Note: the PDK is modified. The flow below ran on IHP SG13G2 with a modified .lib file, in which the cells' delays, pin capacitances and power were randomly rescaled. The results are therefore not those of the original IHP SG13G2. The other PDK files (.lef, .gds, wire RC) are unchanged.

### config.mk
export PLATFORM = ihp-sg13g2
export DESIGN_NAME = tilexy_reqmort_sink
export DESIGN_NICKNAME = d
export VERILOG_FILES = /design/src/rtl/tilexy_reqmort_sink.sv
export SDC_FILE = /design/constraint.sdc
export NUM_CORES = 2
export LEC_CHECK = 0
export ABC_AREA = 1
export BUFFER_PORTS_ARGS = -buffer_cell sg13g2_buf_1
export CORE_ASPECT_RATIO = 1.25
export CORE_MARGIN = 18
export CORE_UTILIZATION = 62
export CTS_BUF_LIST = sg13g2_buf_8 sg13g2_buf_16
export DETAILED_ROUTE_END_ITERATION = 10
export LIB_FILES = /design/modified/sg13g2_stdcell_typ_1p20V_25C.lib
export PLACE_DENSITY_LB_ADDON = 0.15
export SLEW_MARGIN = 15
export SYNTH_ARGS = -nofsm -noshare
export SYNTH_HDL_FRONTEND = slang
export SYNTH_SLANG_ARGS = --single-unit
### constraint.sdc
create_clock -name clk -period 19.7 [get_ports clk]
set_input_delay 0.985 -clock clk [delete_from_list [all_inputs] [get_ports clk]]
set_output_delay 0.985 -clock clk [all_outputs]
set_load 0.02 [all_outputs]
### src/rtl/tilexy_reqmort_sink.sv
// Request-line sink: buffers cluster FIFO lines and unrolls fills into BEATS x BEAT_W cache beats,
// with expunges on a separate one-shot port. Optional stat counters under TILEXY_SINK_STAT_EN.
module tilexy_reqmort_sink #(
    parameter int DEPTH  = 4,
    parameter int BEATS  = 8,
    parameter int BEAT_W = 66,
    parameter int AFULL  = 1
) (
    input  logic                      clk,
    input  logic                      rst,
    input  logic                      in_en,
    input  logic [BEATS*BEAT_W-1:0]   in_data,
    input  logic [36:0]               in_addr,
    input  logic [41:0]               in_size,
    input  logic                      in_expun,
    output logic                      almost_full,
    output logic                      ovf,
    output logic                      wr_en,
    input  logic                      wr_ready,
    output logic [BEAT_W-1:0]         wr_data,
    output logic [36:0]               wr_addr,
    output logic [$clog2(BEATS)-1:0]  wr_beat,
    output logic                      wr_last,
    output logic                      wr_shared,
    output logic                      wr_excl,
    output logic [39:0]               wr_phymsk,
    output logic                      ex_en,
    input  logic                      ex_ready,
    output logic [36:0]               ex_addr
`ifdef TILEXY_SINK_STAT_EN
    ,
    output logic [15:0]               stat_lines,
    output logic [15:0]               stat_drops
`endif
);

    localparam int LINE_W  = BEATS * BEAT_W;
    localparam int PTR_W   = $clog2(DEPTH);
    localparam int CNT_W   = PTR_W + 1;
    localparam int BEAT_CW = $clog2(BEATS);

    typedef struct packed {
        logic              expun;
        logic [41:0]       size;
        logic [36:0]       addr;
        logic [LINE_W-1:0] data;
    } entry_t;

    typedef enum logic [1:0] {
        S_IDLE,
        S_BEAT,
        S_EXPUN
    } state_t;

    entry_t             r_mem [DEPTH];
    logic [PTR_W-1:0]   r_wr_ptr;
    logic [PTR_W-1:0]   r_rd_ptr;
    logic [CNT_W-1:0]   r_count;
    logic               r_almost_full;
    logic               r_ovf;

    state_t             r_state;
    state_t             w_state_next;

    logic [LINE_W-1:0]  r_line;
    logic [36:0]        r_addr;
    logic [41:0]        r_size;
    logic [BEAT_CW-1:0] r_beat;
    logic               r_last;
    logic               r_wr_en;
    logic               r_ex_en;

    logic               w_push;
    logic               w_drop;
    logic               w_pop;
    logic               w_beat_hs;
    logic               w_last_hs;
    logic [CNT_W-1:0]   w_count_next;
    entry_t             w_head;

    // The full check uses the registered count, so a same-cycle pop never makes room for a push.
    assign w_push    = in_en && (r_count != CNT_W'(DEPTH));
    assign w_drop    = in_en && !w_push;
    assign w_pop     = (r_state == S_IDLE) && (r_count != '0);
    assign w_head    = r_mem[r_rd_ptr];
    assign w_beat_hs = (r_state == S_BEAT) && wr_ready;
    assign w_last_hs = w_beat_hs && (r_beat == BEAT_CW'(BEATS-1));

    // NOTE: every always_comb output gets a default first, so no path can leave it unassigned and infer a latch.
    always_comb begin
        w_count_next = r_count;
        if (w_push && !w_pop)
            w_count_next = r_count + CNT_W'(1);
        else if (!w_push && w_pop)
            w_count_next = r_count - CNT_W'(1);
    end

    always_comb begin
        w_state_next = r_state;
        unique case (r_state)
            S_IDLE:  if (w_pop) w_state_next = w_head.expun ? S_EXPUN : S_BEAT;
            S_BEAT:  if (w_last_hs) w_state_next = S_IDLE;
            S_EXPUN: if (ex_ready) w_state_next = S_IDLE;
            default: w_state_next = S_IDLE;
        endcase
    end

    // NOTE: the line storage has no reset; count and pointers define validity, so its contents never matter after reset.
    always_ff @(posedge clk) begin
        if (w_push)
            r_mem[r_wr_ptr] <= '{expun: in_expun, size: in_size, addr: in_addr, data: in_data};
    end

    // NOTE: sequential state uses non-blocking assignments only, so every flop samples pre-edge values.
    always_ff @(posedge clk or posedge rst) begin
        if (rst) begin
            r_wr_ptr      <= '0;
            r_rd_ptr      <= '0;
            r_count       <= '0;
            r_almost_full <= 1'b0;
            r_ovf         <= 1'b0;
        end else begin
            if (w_push) r_wr_ptr <= r_wr_ptr + PTR_W'(1);
            if (w_pop)  r_rd_ptr <= r_rd_ptr + PTR_W'(1);
            if (w_drop) r_ovf    <= 1'b1;
            r_count       <= w_count_next;
            r_almost_full <= (w_count_next >= CNT_W'(DEPTH-AFULL));
        end
    end

    always_ff @(posedge clk or posedge rst) begin
        if (rst) begin
            r_state <= S_IDLE;
            r_wr_en <= 1'b0;
            r_ex_en <= 1'b0;
        end else begin
            r_state <= w_state_next;
            r_wr_en <= (w_state_next == S_BEAT);
            r_ex_en <= (w_state_next == S_EXPUN);
        end
    end

    // The working line shifts down one beat per handshake, so wr_data is always its low slice.
    always_ff @(posedge clk or posedge rst) begin
        if (rst) begin
            r_line <= '0;
            r_addr <= '0;
            r_size <= '0;
            r_beat <= '0;
            r_last <= 1'b0;
        end else if (w_pop) begin
            r_line <= w_head.data;
            r_addr <= w_head.addr;
            r_size <= w_head.size;
            r_beat <= '0;
            r_last <= 1'b0;
        end else if (w_beat_hs) begin
            r_line <= r_line >> BEAT_W;
            if (w_last_hs) begin
                r_beat <= '0;
                r_last <= 1'b0;
            end else begin
                r_beat <= r_beat + BEAT_CW'(1);
                r_last <= (r_beat == BEAT_CW'(BEATS-2));
            end
        end
    end

`ifdef TILEXY_SINK_STAT_EN
    logic [15:0] r_stat_lines;
    logic [15:0] r_stat_drops;

    always_ff @(posedge clk or posedge rst) begin
        if (rst) begin
            r_stat_lines <= '0;
            r_stat_drops <= '0;
        end else begin
            if (w_last_hs && (r_stat_lines != 16'hFFFF)) r_stat_lines <= r_stat_lines + 16'd1;
            if (w_drop && (r_stat_drops != 16'hFFFF))    r_stat_drops <= r_stat_drops + 16'd1;
        end
    end

    assign stat_lines = r_stat_lines;
    assign stat_drops = r_stat_drops;
`endif

    assign almost_full = r_almost_full;
    assign ovf         = r_ovf;
    assign wr_en       = r_wr_en;
    assign wr_data     = r_line[BEAT_W-1:0];
    assign wr_addr     = r_addr;
    assign wr_beat     = r_beat;
    assign wr_last     = r_last;
    assign wr_shared   = r_size[41];
    assign wr_excl     = r_size[40];
    assign wr_phymsk   = r_size[39:0];
    assign ex_en       = r_ex_en;
    assign ex_addr     = r_addr;

endmodule

### ihp-sg13g2_excerpts/config.mk
# From ihp-sg13g2/config.mk (excerpt)
# The design's config.mk overrides what is set with ?=.
export DONT_USE_CELLS += \
sg13g2_lgcp_1 \
sg13g2_sighold \
sg13g2_slgcp_1 \
sg13g2_dfrbp_2
export IO_PLACER_V ?= Metal2
export IO_PLACER_H ?= Metal3
export CORE_MARGIN ?= 17.5
export PLACE_DENSITY ?= 0.65
export MIN_ROUTING_LAYER    ?= Metal2
export MAX_ROUTING_LAYER    ?= Metal5
### ihp-sg13g2_excerpts/tech.lef
# From ihp-sg13g2/lef/sg13g2_tech.lef (excerpt)
LAYER Metal1
  TYPE ROUTING ;
  DIRECTION HORIZONTAL ;
  PITCH 0.42 ;
  WIDTH 0.16 ;
END Metal1
LAYER Metal2
  TYPE ROUTING ;
  DIRECTION VERTICAL ;
  PITCH 0.48 ;
  WIDTH 0.20 ;
END Metal2
LAYER Metal3
  TYPE ROUTING ;
  DIRECTION HORIZONTAL ;
  PITCH 0.42 ;
  WIDTH 0.20 ;
END Metal3
LAYER Metal4
  TYPE ROUTING ;
  DIRECTION VERTICAL ;
  PITCH 0.48 ;
  WIDTH 0.20 ;
END Metal4
LAYER Metal5
  TYPE ROUTING ;
  DIRECTION HORIZONTAL ;
  PITCH 0.42 ;
  WIDTH 0.20 ;
END Metal5
# From ihp-sg13g2/lef/sg13g2_stdcell.lef (excerpt)
SITE CoreSite
  CLASS CORE ;
  SIZE 0.48 BY 3.78 ;
END CoreSite
### ihp-sg13g2_excerpts/setRC.tcl
# From ihp-sg13g2/setRC.tcl (excerpt)
# Resistance in kohm and capacitance in pF, per um of wire. Final timing uses extracted values instead.
set_layer_rc -layer Metal2 -resistance 2.53519E-03 -capacitance 1.69121E-04
set_layer_rc -layer Metal3 -resistance 1.54329E-03 -capacitance 1.82832E-04
set_layer_rc -layer Metal4 -resistance 6.31424E-04 -capacitance 1.66454E-04
set_layer_rc -layer Metal5 -resistance 6.84051E-04 -capacitance 8.57431E-05
set_wire_rc -signal -resistance 2.07259E-03 -capacitance 1.73072E-04
set_wire_rc -clock -resistance 2.48603E-03 -capacitance 1.44812E-04
### ihp-sg13g2_excerpts/modified/cells.lib
/* Modified .lib (not the original IHP SG13G2 values) */
/* An excerpt, not the whole library; the values are the modified ones that the flow read. Cells:
   for some kinds of gate, the type with the most instances after synthesis. It also covers part of
   the worst setup path after layout. Some of that path's arcs have their delay table, with only the
   index points near the path's slews and loads. Where several tables fit an arc's edges, the
   slowest sets its delay; tables that set no delay on this path are left out. Further tables are
   examples, with their first few index points only. Other cells, attributes and tables are omitted.
   */
/* /design/modified/sg13g2_stdcell_typ_1p20V_25C.lib (modified) */
library (sg13g2_stdcell_typ_1p20V_25C) {
  delay_model : table_lookup;
  capacitive_load_unit (1,pf);
  leakage_power_unit : "1pW";
  time_unit : "1ns";
  voltage_unit : "1V";
  nom_voltage : 1.2;
  power_lut_template (POWER_7x7ds1) {
    variable_1 : input_transition_time;
    variable_2 : total_output_net_capacitance;
  }
  lu_table_template (TIMING_DELAY_7x7ds1) {
    variable_1 : input_net_transition;
    variable_2 : total_output_net_capacitance;
  }
  power_lut_template (passive_POWER_7x1ds1) {
    variable_1 : input_transition_time;
  }
  cell (sg13g2_a21oi_1) {
    area : 9.072;
    cell_leakage_power : 124.78;
    pin (Y) {
      direction : "output";
      function : "!((A1*A2)+B1)";
    }
    pin (A1) {
      direction : "input";
      capacitance : 0.00244128;
    }
    pin (A2) {
      direction : "input";
      capacitance : 0.00247009;
    }
    pin (B1) {
      direction : "input";
      capacitance : 0.00233141;
    }
  }
  cell (sg13g2_a21oi_2) {
    area : 14.5152;
    pin (Y) {
      direction : "output";
      function : "!((A1*A2)+B1)";
      timing () {
        related_pin : "B1";
        timing_sense : negative_unate;
        timing_type : combinational;
        when : "(A1 * !A2)";
        cell_fall (TIMING_DELAY_7x7ds1) {
          index_1 ("0.0186, 0.0966");
          index_2 ("0.001, 0.0468, 0.078");
          values ( \
            "0.0208422, 0.0768662, 0.11286", \
            "0.0410409, 0.124788, 0.163923" \
          );
        }
      }
    }
    pin (A1) {
      direction : "input";
      capacitance : 0.00470856;
    }
    pin (A2) {
      direction : "input";
      capacitance : 0.00492503;
    }
    pin (B1) {
      direction : "input";
      capacitance : 0.00456849;
    }
  }
  cell (sg13g2_and2_1) {
    area : 9.072;
    cell_leakage_power : 273.844;
    pin (X) {
      direction : "output";
      function : "(A*B)";
      timing () {
        related_pin : "A";
        timing_sense : positive_unate;
        timing_type : combinational;
        cell_rise (TIMING_DELAY_7x7ds1) {
          index_1 ("0.0186, 0.0966");
          index_2 ("0.001, 0.0234, 0.039");
          values ( \
            "0.0662975, 0.135082, 0.178785", \
            "0.0984872, 0.168245, 0.211872" \
          );
        }
      }
    }
    pin (A) {
      direction : "input";
      capacitance : 0.00205947;
    }
    pin (B) {
      direction : "input";
      capacitance : 0.00205426;
    }
  }
  cell (sg13g2_buf_1) {
    area : 7.2576;
    pin (X) {
      direction : "output";
      function : "A";
      timing () {
        related_pin : "A";
        timing_sense : positive_unate;
        timing_type : combinational;
        cell_rise (TIMING_DELAY_7x7ds1) {
          index_1 ("0.0186, 0.0966, 0.174, 0.3294");
          index_2 ("0.001, 0.0234, 0.039, 0.0648");
          values ( \
            "0.057156, 0.132612, 0.182725, 0.265442", \
            "0.0954204, 0.171612, 0.221806, 0.304393", \
            "0.119356, 0.196396, 0.246494, 0.329221", \
            "0.152844, 0.23311, 0.283114, 0.365467" \
          );
        }
        cell_fall (TIMING_DELAY_7x7ds1) {
          index_1 ("0.0186, 0.0966");
          index_2 ("0.001, 0.0234, 0.039");
          values ( \
            "0.060603, 0.124075, 0.16419", \
            "0.0983035, 0.163456, 0.203648" \
          );
        }
      }
    }
    pin (A) {
      direction : "input";
      capacitance : 0.00203705;
    }
  }
  cell (sg13g2_buf_8) {
    area : 23.5872;
    cell_leakage_power : 761.959;
    pin (X) {
      direction : "output";
      function : "A";
    }
    pin (A) {
      direction : "input";
      capacitance : 0.0077092;
    }
  }
  cell (sg13g2_dfrbpq_1) {
    area : 48.9888;
    cell_leakage_power : 1133.35;
    pin (Q) {
      direction : "output";
      function : "IQ";
      timing () {
        related_pin : "CLK";
        timing_sense : non_unate;
        timing_type : rising_edge;
        cell_rise (TIMING_DELAY_7x7ds1) {
          index_1 ("0.0186, 0.0966");
          index_2 ("0.001, 0.0234, 0.039");
          values ( \
            "0.231342, 0.327903, 0.392011", \
            "0.286947, 0.384359, 0.448638" \
          );
        }
      }
    }
    pin (CLK) {
      direction : "input";
      capacitance : 0.00227114;
      internal_power () {
        rise_power (passive_POWER_7x1ds1) {
          index_1 ("0.0186, 0.0966, 0.174");
          values ( \
            "0.0171225, 0.0165238, 0.0165647" \
          );
        }
      }
    }
    pin (D) {
      direction : "input";
      capacitance : 0.00116409;
    }
    pin (RESET_B) {
      direction : "input";
      capacitance : 0.00417106;
    }
    ff (IQ,IQN) {
      clear : "RESET_B'";
      clocked_on : "CLK";
      next_state : "D";
    }
  }
  cell (sg13g2_inv_1) {
    area : 5.4432;
    cell_leakage_power : 103.325;
    pin (Y) {
      direction : "output";
      function : "!(A)";
      timing () {
        related_pin : "A";
        timing_sense : negative_unate;
        timing_type : combinational;
        cell_rise (TIMING_DELAY_7x7ds1) {
          index_1 ("0.0186, 0.0966");
          index_2 ("0.001, 0.0234");
          values ( \
            "0.0199478, 0.08235", \
            "0.0386384, 0.123558" \
          );
        }
      }
    }
    pin (A) {
      direction : "input";
      capacitance : 0.00232263;
    }
  }
  cell (sg13g2_mux2_1) {
    area : 18.144;
    cell_leakage_power : 288.217;
    pin (X) {
      direction : "output";
      function : "(!S*A0)+(S*A1)";
      timing () {
        related_pin : "A0";
        timing_sense : positive_unate;
        timing_type : combinational;
        cell_rise (TIMING_DELAY_7x7ds1) {
          index_1 ("0.0186, 0.0966, 0.174");
          index_2 ("0.001, 0.0234, 0.039");
          values ( \
            "0.068431, 0.1296, 0.168049", \
            "0.0991918, 0.160649, 0.199182", \
            "0.120124, 0.182355, 0.221012" \
          );
        }
      }
    }
    pin (A0) {
      direction : "input";
      capacitance : 0.0025303;
    }
    pin (A1) {
      direction : "input";
      capacitance : 0.002625;
    }
    pin (S) {
      direction : "input";
      capacitance : 0.00459578;
    }
  }
  cell (sg13g2_nand2_2) {
    area : 10.8864;
    cell_leakage_power : 237.681;
    pin (Y) {
      direction : "output";
      function : "!(A*B)";
      timing () {
        related_pin : "A";
        timing_sense : negative_unate;
        timing_type : combinational;
        cell_fall (TIMING_DELAY_7x7ds1) {
          index_1 ("0.0966, 0.174, 0.3294");
          index_2 ("0.001, 0.0468");
          values ( \
            "0.0632635, 0.220851", \
            "0.0785972, 0.267596", \
            "0.0992362, 0.341142" \
          );
        }
      }
      internal_power () {
        related_pin : "B";
        rise_power (POWER_7x7ds1) {
          index_1 ("0.0186, 0.0966, 0.174");
          index_2 ("0.001, 0.0468, 0.078");
          values ( \
            "0.00625529, 0.00679599, 0.00670324", \
            "0.00579882, 0.00635077, 0.00641861", \
            "0.00623402, 0.00622823, 0.00631731" \
          );
        }
      }
    }
    pin (A) {
      direction : "input";
      capacitance : 0.0044733;
    }
    pin (B) {
      direction : "input";
      capacitance : 0.0045705;
    }
  }
  cell (sg13g2_nand3_1) {
    area : 9.072;
    pin (Y) {
      direction : "output";
      function : "!(A*B*C)";
      timing () {
        related_pin : "A";
        timing_sense : negative_unate;
        timing_type : combinational;
        cell_rise (TIMING_DELAY_7x7ds1) {
          index_1 ("0.0966, 0.174, 0.3294");
          index_2 ("0.0234, 0.039, 0.0648");
          values ( \
            "0.172078, 0.230096, 0.323396", \
            "0.21648, 0.281183, 0.377992", \
            "0.285666, 0.36687, 0.47905" \
          );
        }
      }
    }
    pin (A) {
      direction : "input";
      capacitance : 0.00230382;
    }
    pin (B) {
      direction : "input";
      capacitance : 0.00240759;
    }
    pin (C) {
      direction : "input";
      capacitance : 0.00238334;
    }
  }
  cell (sg13g2_nor2_1) {
    area : 7.2576;
    cell_leakage_power : 106.971;
    pin (Y) {
      direction : "output";
      function : "!(A+B)";
      timing () {
        related_pin : "A";
        timing_sense : negative_unate;
        timing_type : combinational;
        cell_rise (TIMING_DELAY_7x7ds1) {
          index_1 ("0.0186, 0.0966, 0.174");
          index_2 ("0.001, 0.0234");
          values ( \
            "0.0486596, 0.200584", \
            "0.0761083, 0.236686", \
            "0.0910229, 0.268187" \
          );
        }
      }
    }
    pin (A) {
      direction : "input";
      capacitance : 0.00285824;
    }
    pin (B) {
      direction : "input";
      capacitance : 0.00274392;
    }
  }
  cell (sg13g2_o21ai_1) {
    area : 9.072;
    cell_leakage_power : 201.358;
    pin (Y) {
      direction : "output";
      function : "!((A1+A2)*B1)";
      timing () {
        related_pin : "B1";
        timing_sense : negative_unate;
        timing_type : combinational;
        when : "(!A1 * A2)";
        cell_rise (TIMING_DELAY_7x7ds1) {
          index_1 ("0.0186, 0.0966");
          index_2 ("0.001, 0.0234");
          values ( \
            "0.0285703, 0.113211", \
            "0.0544913, 0.160509" \
          );
        }
      }
      internal_power () {
        related_pin : "B1";
        rise_power (POWER_7x7ds1) {
          index_1 ("0.0186, 0.0966, 0.174");
          index_2 ("0.001, 0.0234, 0.039");
          values ( \
            "0.00184697, 0.00240706, 0.00239875", \
            "0.00167971, 0.00214965, 0.00219215", \
            "0.00184142, 0.00199189, 0.0021406" \
          );
        }
      }
    }
    pin (A1) {
      direction : "input";
      capacitance : 0.00293325;
    }
    pin (A2) {
      direction : "input";
      capacitance : 0.00290632;
    }
    pin (B1) {
      direction : "input";
      capacitance : 0.00279238;
    }
  }
  cell (sg13g2_tiehi) {
    area : 7.2576;
    cell_leakage_power : 128.907;
    pin (L_HI) {
      direction : "output";
      function : "1";
    }
  }
  cell (sg13g2_xnor2_1) {
    area : 14.5152;
    cell_leakage_power : 294.098;
    pin (Y) {
      direction : "output";
      function : "!(A^B)";
      timing () {
        related_pin : "A";
        timing_sense : non_unate;
        timing_type : combinational;
        cell_rise (TIMING_DELAY_7x7ds1) {
          index_1 ("0.0186, 0.0966");
          index_2 ("0.001, 0.0234, 0.039");
          values ( \
            "0.0516763, 0.177094, 0.26253", \
            "0.0778409, 0.207654, 0.293435" \
          );
        }
      }
    }
    pin (A) {
      direction : "input";
      capacitance : 0.00416012;
    }
    pin (B) {
      direction : "input";
      capacitance : 0.00376535;
    }
  }
}
(results with the modified .lib)
# [The excerpt's cells in the synthesized netlist]
[synth_cell_usage] cell="o21ai_1" count=4299 total_area_um2=39000.5
[synth_cell_usage] cell="dfrbpq_1" count=3054 total_area_um2=149611.8
[synth_cell_usage] cell="inv_1" count=2023 total_area_um2=11011.6
[synth_cell_usage] cell="nand2_2" count=1803 total_area_um2=19628.2
[synth_cell_usage] cell="a21oi_1" count=1433 total_area_um2=13000.2
[synth_cell_usage] cell="buf_8" count=368 total_area_um2=8680.1
[synth_cell_usage] cell="buf_1" count=156 total_area_um2=1132.2
[synth_cell_usage] cell="nor2_1" count=148 total_area_um2=1074.1
[synth_cell_usage] cell="mux2_1" count=79 total_area_um2=1433.4
[synth_cell_usage] cell="xnor2_1" count=7 total_area_um2=101.6
[synth_cell_usage] cell="nand3_1" count=6 total_area_um2=54.4
[synth_cell_usage] cell="a21oi_2" count=2 total_area_um2=29.0
[synth_cell_usage] cell="and2_1" count=1 total_area_um2=9.1
[synth_cell_usage] cell="tiehi" count=1 total_area_um2=7.3
[synth_cell_usage] cell="types not in the excerpt (10)" count=2198 total_area_um2=31718.2
[synth_cell_usage] cell="total" count=15578 total_area_um2=276491.6

# [Slew, load and delay along the final worst setup path]
# Loads are pin plus wire capacitance. Wire resistance can move a delay away from a plain table lookup.
[layout_path_start] kind="input to register" port_arrival_ns=0.9850
[layout_arcs] cell="buf_1" pins="A->X" edge_in_out="fall->fall" input_wire_delay_ns=0.0000 in_slew_ns=0.0001 load_cap_pF=0.0230 cell_delay_ns=0.1130
[layout_arcs] cell="inv_1" pins="A->Y" edge_in_out="fall->rise" input_wire_delay_ns=0.0009 in_slew_ns=0.0896 load_cap_pF=0.0140 cell_delay_ns=0.0852
[layout_arcs] cell="a21oi_2" pins="B1->Y" edge_in_out="rise->fall" input_wire_delay_ns=0.0001 in_slew_ns=0.0732 load_cap_pF=0.0253 cell_delay_ns=0.0748
[layout_arcs] cell="nand3_1" pins="A->Y" edge_in_out="fall->rise" input_wire_delay_ns=0.0003 in_slew_ns=0.1046 load_cap_pF=0.0265 cell_delay_ns=0.1880
[layout_arcs] cell="buf_1" pins="A->X" edge_in_out="rise->rise" input_wire_delay_ns=0.0005 in_slew_ns=0.1651 load_cap_pF=0.0311 cell_delay_ns=0.2179
[layout_arcs] cell="buf_1" pins="A->X" edge_in_out="rise->rise" input_wire_delay_ns=0.0002 in_slew_ns=0.1529 load_cap_pF=0.0382 cell_delay_ns=0.2367
[layout_arcs] cell="buf_1" pins="A->X" edge_in_out="rise->rise" input_wire_delay_ns=0.0011 in_slew_ns=0.1856 load_cap_pF=0.0624 cell_delay_ns=0.3212
[layout_arcs] cell="buf_1" pins="A->X" edge_in_out="rise->rise" input_wire_delay_ns=0.0052 in_slew_ns=0.2973 load_cap_pF=0.0378 cell_delay_ns=0.2713
[layout_arcs] cell="buf_1" pins="A->X" edge_in_out="rise->rise" input_wire_delay_ns=0.0007 in_slew_ns=0.1843 load_cap_pF=0.0538 cell_delay_ns=0.2955
[layout_arcs] cell="buf_1" pins="A->X" edge_in_out="rise->rise" input_wire_delay_ns=0.0014 in_slew_ns=0.2577 load_cap_pF=0.0378 cell_delay_ns=0.2620
[layout_arcs] cell="buf_1" pins="A->X" edge_in_out="rise->rise" input_wire_delay_ns=0.0005 in_slew_ns=0.1841 load_cap_pF=0.0418 cell_delay_ns=0.2575
[layout_arcs] cell="buf_1" pins="A->X" edge_in_out="rise->rise" input_wire_delay_ns=0.0009 in_slew_ns=0.2023 load_cap_pF=0.0306 cell_delay_ns=0.2258
[layout_arcs] cell="buf_1" pins="A->X" edge_in_out="rise->rise" input_wire_delay_ns=0.0008 in_slew_ns=0.1511 load_cap_pF=0.0313 cell_delay_ns=0.2139
[layout_arcs] cell="buf_1" pins="A->X" edge_in_out="rise->rise" input_wire_delay_ns=0.0007 in_slew_ns=0.1536 load_cap_pF=0.0409 cell_delay_ns=0.2455
[layout_arcs] cell="buf_1" pins="A->X" edge_in_out="rise->rise" input_wire_delay_ns=0.0002 in_slew_ns=0.1981 load_cap_pF=0.0172 cell_delay_ns=0.1804
[layout_arcs] cell="buf_1" pins="A->X" edge_in_out="rise->rise" input_wire_delay_ns=0.0001 in_slew_ns=0.0923 load_cap_pF=0.0378 cell_delay_ns=0.2153
[layout_arcs] cell="buf_1" pins="A->X" edge_in_out="rise->rise" input_wire_delay_ns=0.0002 in_slew_ns=0.1831 load_cap_pF=0.0423 cell_delay_ns=0.2589
[layout_arcs] cell="nand2_2" pins="A->Y" edge_in_out="rise->fall" input_wire_delay_ns=0.0004 in_slew_ns=0.2045 load_cap_pF=0.0064 cell_delay_ns=0.1060
[layout_arcs] cell="o21ai_1" pins="B1->Y" edge_in_out="fall->rise" input_wire_delay_ns=0.0001 in_slew_ns=0.0778 load_cap_pF=0.0046 cell_delay_ns=0.0646
[layout_path_end] t_arrival_ns=4.8328 t_required_ns=20.0299 slack_ns=15.1970

(results with the modified .lib)
==> impl_metrics.json <==
{
  "pre_cts_ws_ns": 14.69,
  "fmax_ghz": 0.222,
  "critical_path_required_ns": 20.03,
  "worstSetupPathType": "primary input to register",
  "grt_util_all_layers_pct": 14.7,
  "gp_congestion": 0.530,
  "clock_latency_ns": 0.54,
  "io_pins": 803,
  "tapCellCount": 0,
  "drv_fanout": 0,
  "drv_slew": 0,
  "start_util_pct": 62.2,
  "hold_class": "register to register",
  "startpoint_type": "primary input",
  "tightest_slew_ns": 0.493,
  "cts_made_buffers": 455,
  "cts.clk_slew.worst_paths_ns": 0.03,
  "syn_inst": 15600,
  "clockPowerShare_pct": 16.5,
  "clock-skew-final_ns": 0.0208,
  "end_kind": "register",
  "syn_to_final_growth_pct": 10.2,
  "hold_buffers": 0,
  "crit_top_cell": "buf_1",
  "post-route-util_pct": 68.6,
  "leakage_nw": 21400,
  "synth_area_leaders": "dfrbpq_1, o21ai_1, nand2_2",
  "die-area_sq_um": 496000,
  "core_area_sq_um": 444000,
  "cts_max_level": 6,
  "grt_start_max_net_pins": 9,
  "drt_iter0_drc": 8303,
  "period_minus_slack_ns": 4.50,
  "synth_comb_area_leader": "compound AO/OA/AOI/OAI gates",
  "postRouteAntennaNets": 0,
  "switching_share_pct": 21.2,
  "fp.dieH_microns": 783,
  "layout_setup_ws_ns": 15.20,
  "netlist_top_cells_count": "o21ai_1, dfrbpq_1, inv_1, nand2_2, a21oi_1",
  "drive_above_1_share_pct": 11.5,
  "cts_tree": "done",
  "maxCapViolCount": 0,
  "totalWireLength_microns": 591000,
  "synth_ff_type": "dfrbpq_1",
  "p_int_mw": 26.0,
  "p_comb_share_pct": 21.7,
  "crit_path_cell_trace": "buf_1 -> inv_1 -> a21oi_2 -> nand3_1 -> buf_1 -> buf_1 -> buf_1 -> buf_1 -> buf_1 -> buf_1 -> buf_1 -> buf_1 -> buf_1 -> buf_1 -> buf_1 -> buf_1 -> buf_1 -> nand2_2 -> o21ai_1",
  "p_switching_mw": 7.01,
  "synth_area_per_cell_sq_um": 17.7,
  "crit_fanout": 8,
  "synth-simple-area-share_pct": 9.74,
  "rrSetupSlack_ns": 15.34,
  "fin_crit_sh_pct": 22.9,
  "antenna_found_initial": 5,
  "slowest_stage": "buf_1",
  "setup_viol": 0,
  "peakVddDrop_mv": 8.25,
  "dp.final_hpwl_microns": 473000,
  "synthXorXnorAreaFrac_pct": 0.0367,
  "via_per_inst": 6.00,
  "rsz0062_at_grt": "false",
  "critPathBufInv": 15,
  "arrival_ns": 4.83,
  "ctsResizeCount": 0,
  "synth_top_cell_area_share_pct": 54.1,
  "num_vias": 119000,
  "cts_setup_buffers": 0,
  "wl_per_cell_microns": 29.9,
  "drt-pass1-iter-count": 5,
  "setup_tns_ns": 0,
  "overflow": 0,
  "critPathMaxStageDelay_ns": 0.32,
  "synth_top_cell_by_area": "dfrbpq_1",
  "synth_most_common_cell": "o21ai_1",
  "cts_root_buf": "buf_16",
  "std_cell_rows": 197,
  "syn_area_sq_um": 277000,
  "p_per_area_nw_per_um2": 109,
  "clock_path_buffers": 4,
  "status": "completed",
  "drc": 0,
  "synth_mux_area_share_pct": 0.518,
  "cpLargestDelayFamily": "buffers and inverters",
  "io_buffers": 802,
  "grt_pass1_vias": 115000,
  "synth_compound_area_share_pct": 20.9,
  "synth_seq_cells": 3054,
  "die_x_microns": 633,
  "finalHoldViolCount": 0,
  "synth-seq-area-share_pct": 54.1,
  "synth_cell_types": 24,
  "seqPwrFrac_pct": 61.8,
  "ys.warnings.count": 1,
  "grt_pass1_wl_microns": 864000,
  "nNetsFinal": 20400,
  "relSlewSlack_pct": 80.3,
  "cts_sinks": 3054
}
-- path summary, 6_finish.rpt --
check	start	endpoint	depth (start not counted)
setup / recovery	in_en	r_mem[2][363]$_DFFE_PP_	19
hold / removal	r_line[322]$_DFFE_PP0P_	r_line[322]$_DFFE_PP0P_	2
setup reg to reg	r_count[0]$_DFF_PP0_	r_mem[2][363]$_DFFE_PP_	18
hold reg to reg	r_line[322]$_DFFE_PP0P_	r_line[322]$_DFFE_PP0P_	2
max in group asynchronous	rst	r_line[283]$_DFFE_PP0P_	10
min in group asynchronous	rst	r_size[39]$_DFFE_PP0P_	3
-- layout by cell type, fill, tap and decap left out, types with 2 or more instances in the layout --
cell type,Yosys,final
nand2_1,841,841
nand2_2,1803,1803
inv_1,2023,2023
nand3_1,6,6
a21oi_2,2,2
nor3_1,2,2
buf_16,313,457
a22oi_1,463,463
dfrbpq_1,3054,3054
inv_2,2,3
xnor2_1,7,7
nor2_2,3,3
a21o_1,67,67
mux2_1,79,79
buf_1,156,2645
o21ai_1,4299,4299
a21oi_1,1433,1433
nor2_1,148,148
tiehi,1,2432
-- final cells by class --
| cell class | instances | area, sq um |
|---|---|---|
| flip-flops and latches | 3054 | 150000 |
| fillers | 21200 | 140000 |
| multi-input cells | 9154 | 86400 |
| clock buffers | 457 | 20700 |
| repair buffers | 2645 | 19200 |
| tie cells | 2432 | 17700 |
| inverters | 2026 | 11000 |
| clock inverters | 1 | 7.26 |
| diodes | 1 | 5.44 |
-- tightest hold or removal path, cell delays in order, from the launching register on --
cell and delay (ns):
dfrbpq_1 0.25, inv_1 0.03, a22oi_1 0.05
-- per-layer routing --
layer	track usage, %	wire (microns)	share of wire (%)
Metal2	37.0	307000	52
Metal3	22.2	246000	42
Metal4	0.997	37500	6.4
Metal5	0.000679	392	0.066
-- sequential cells by signal (all words and copies together) (netlist names) --
signal,flops
r_mem,2432
r_line,528
r_size,42
ex_addr,37
r_count,3
wr_beat,3
r_rd_ptr,2
r_wr_ptr,2
almost_full,1
ex_en,1
ovf,1
r_state,1
wr_last,1
-- metrics by stage --
| step | power, mW | instances | area (sq um) | hold WS [ns] |
|---|---|---|---|---|
| floorplan | 26.6 | 18000 | 294000 | 0.363 |
| global placement | 27.4 | 19300 | 284000 | 0.378 |
| detailed placement | 27.6 | 19300 | 284000 | 0.386 |
| CTS | 33.0 | 19800 | 305000 | 0.397 |
| global route | 34.2 | 19800 | 305000 | 0.413 |
| finish | 33.1 | 19800 | 305000 | 0.399 |
-- power groups by stage --
| stage | clock, mW | combinational [mW] | sequential [mW] |
|---|---|---|---|
| after detailed placement | 0 | 7.06 | 20.5 |
| final | 5.44 | 7.19 | 20.4 |
| after global placement | 0 | 6.86 | 20.5 |
| after global routing | 5.63 | 7.98 | 20.6 |
| after floorplan | 0 | 6.39 | 20.2 |
| after CTS | 5.41 | 7.12 | 20.4 |
-- logic make-up after synthesis --
family	Yosys count
compound gates	6264
buf+inv	3369
flops	3054
simple gates	2804
mux	79
xor+xnor	7
other cells	1
No activity file was read; power rests on OpenSTA's default activity.
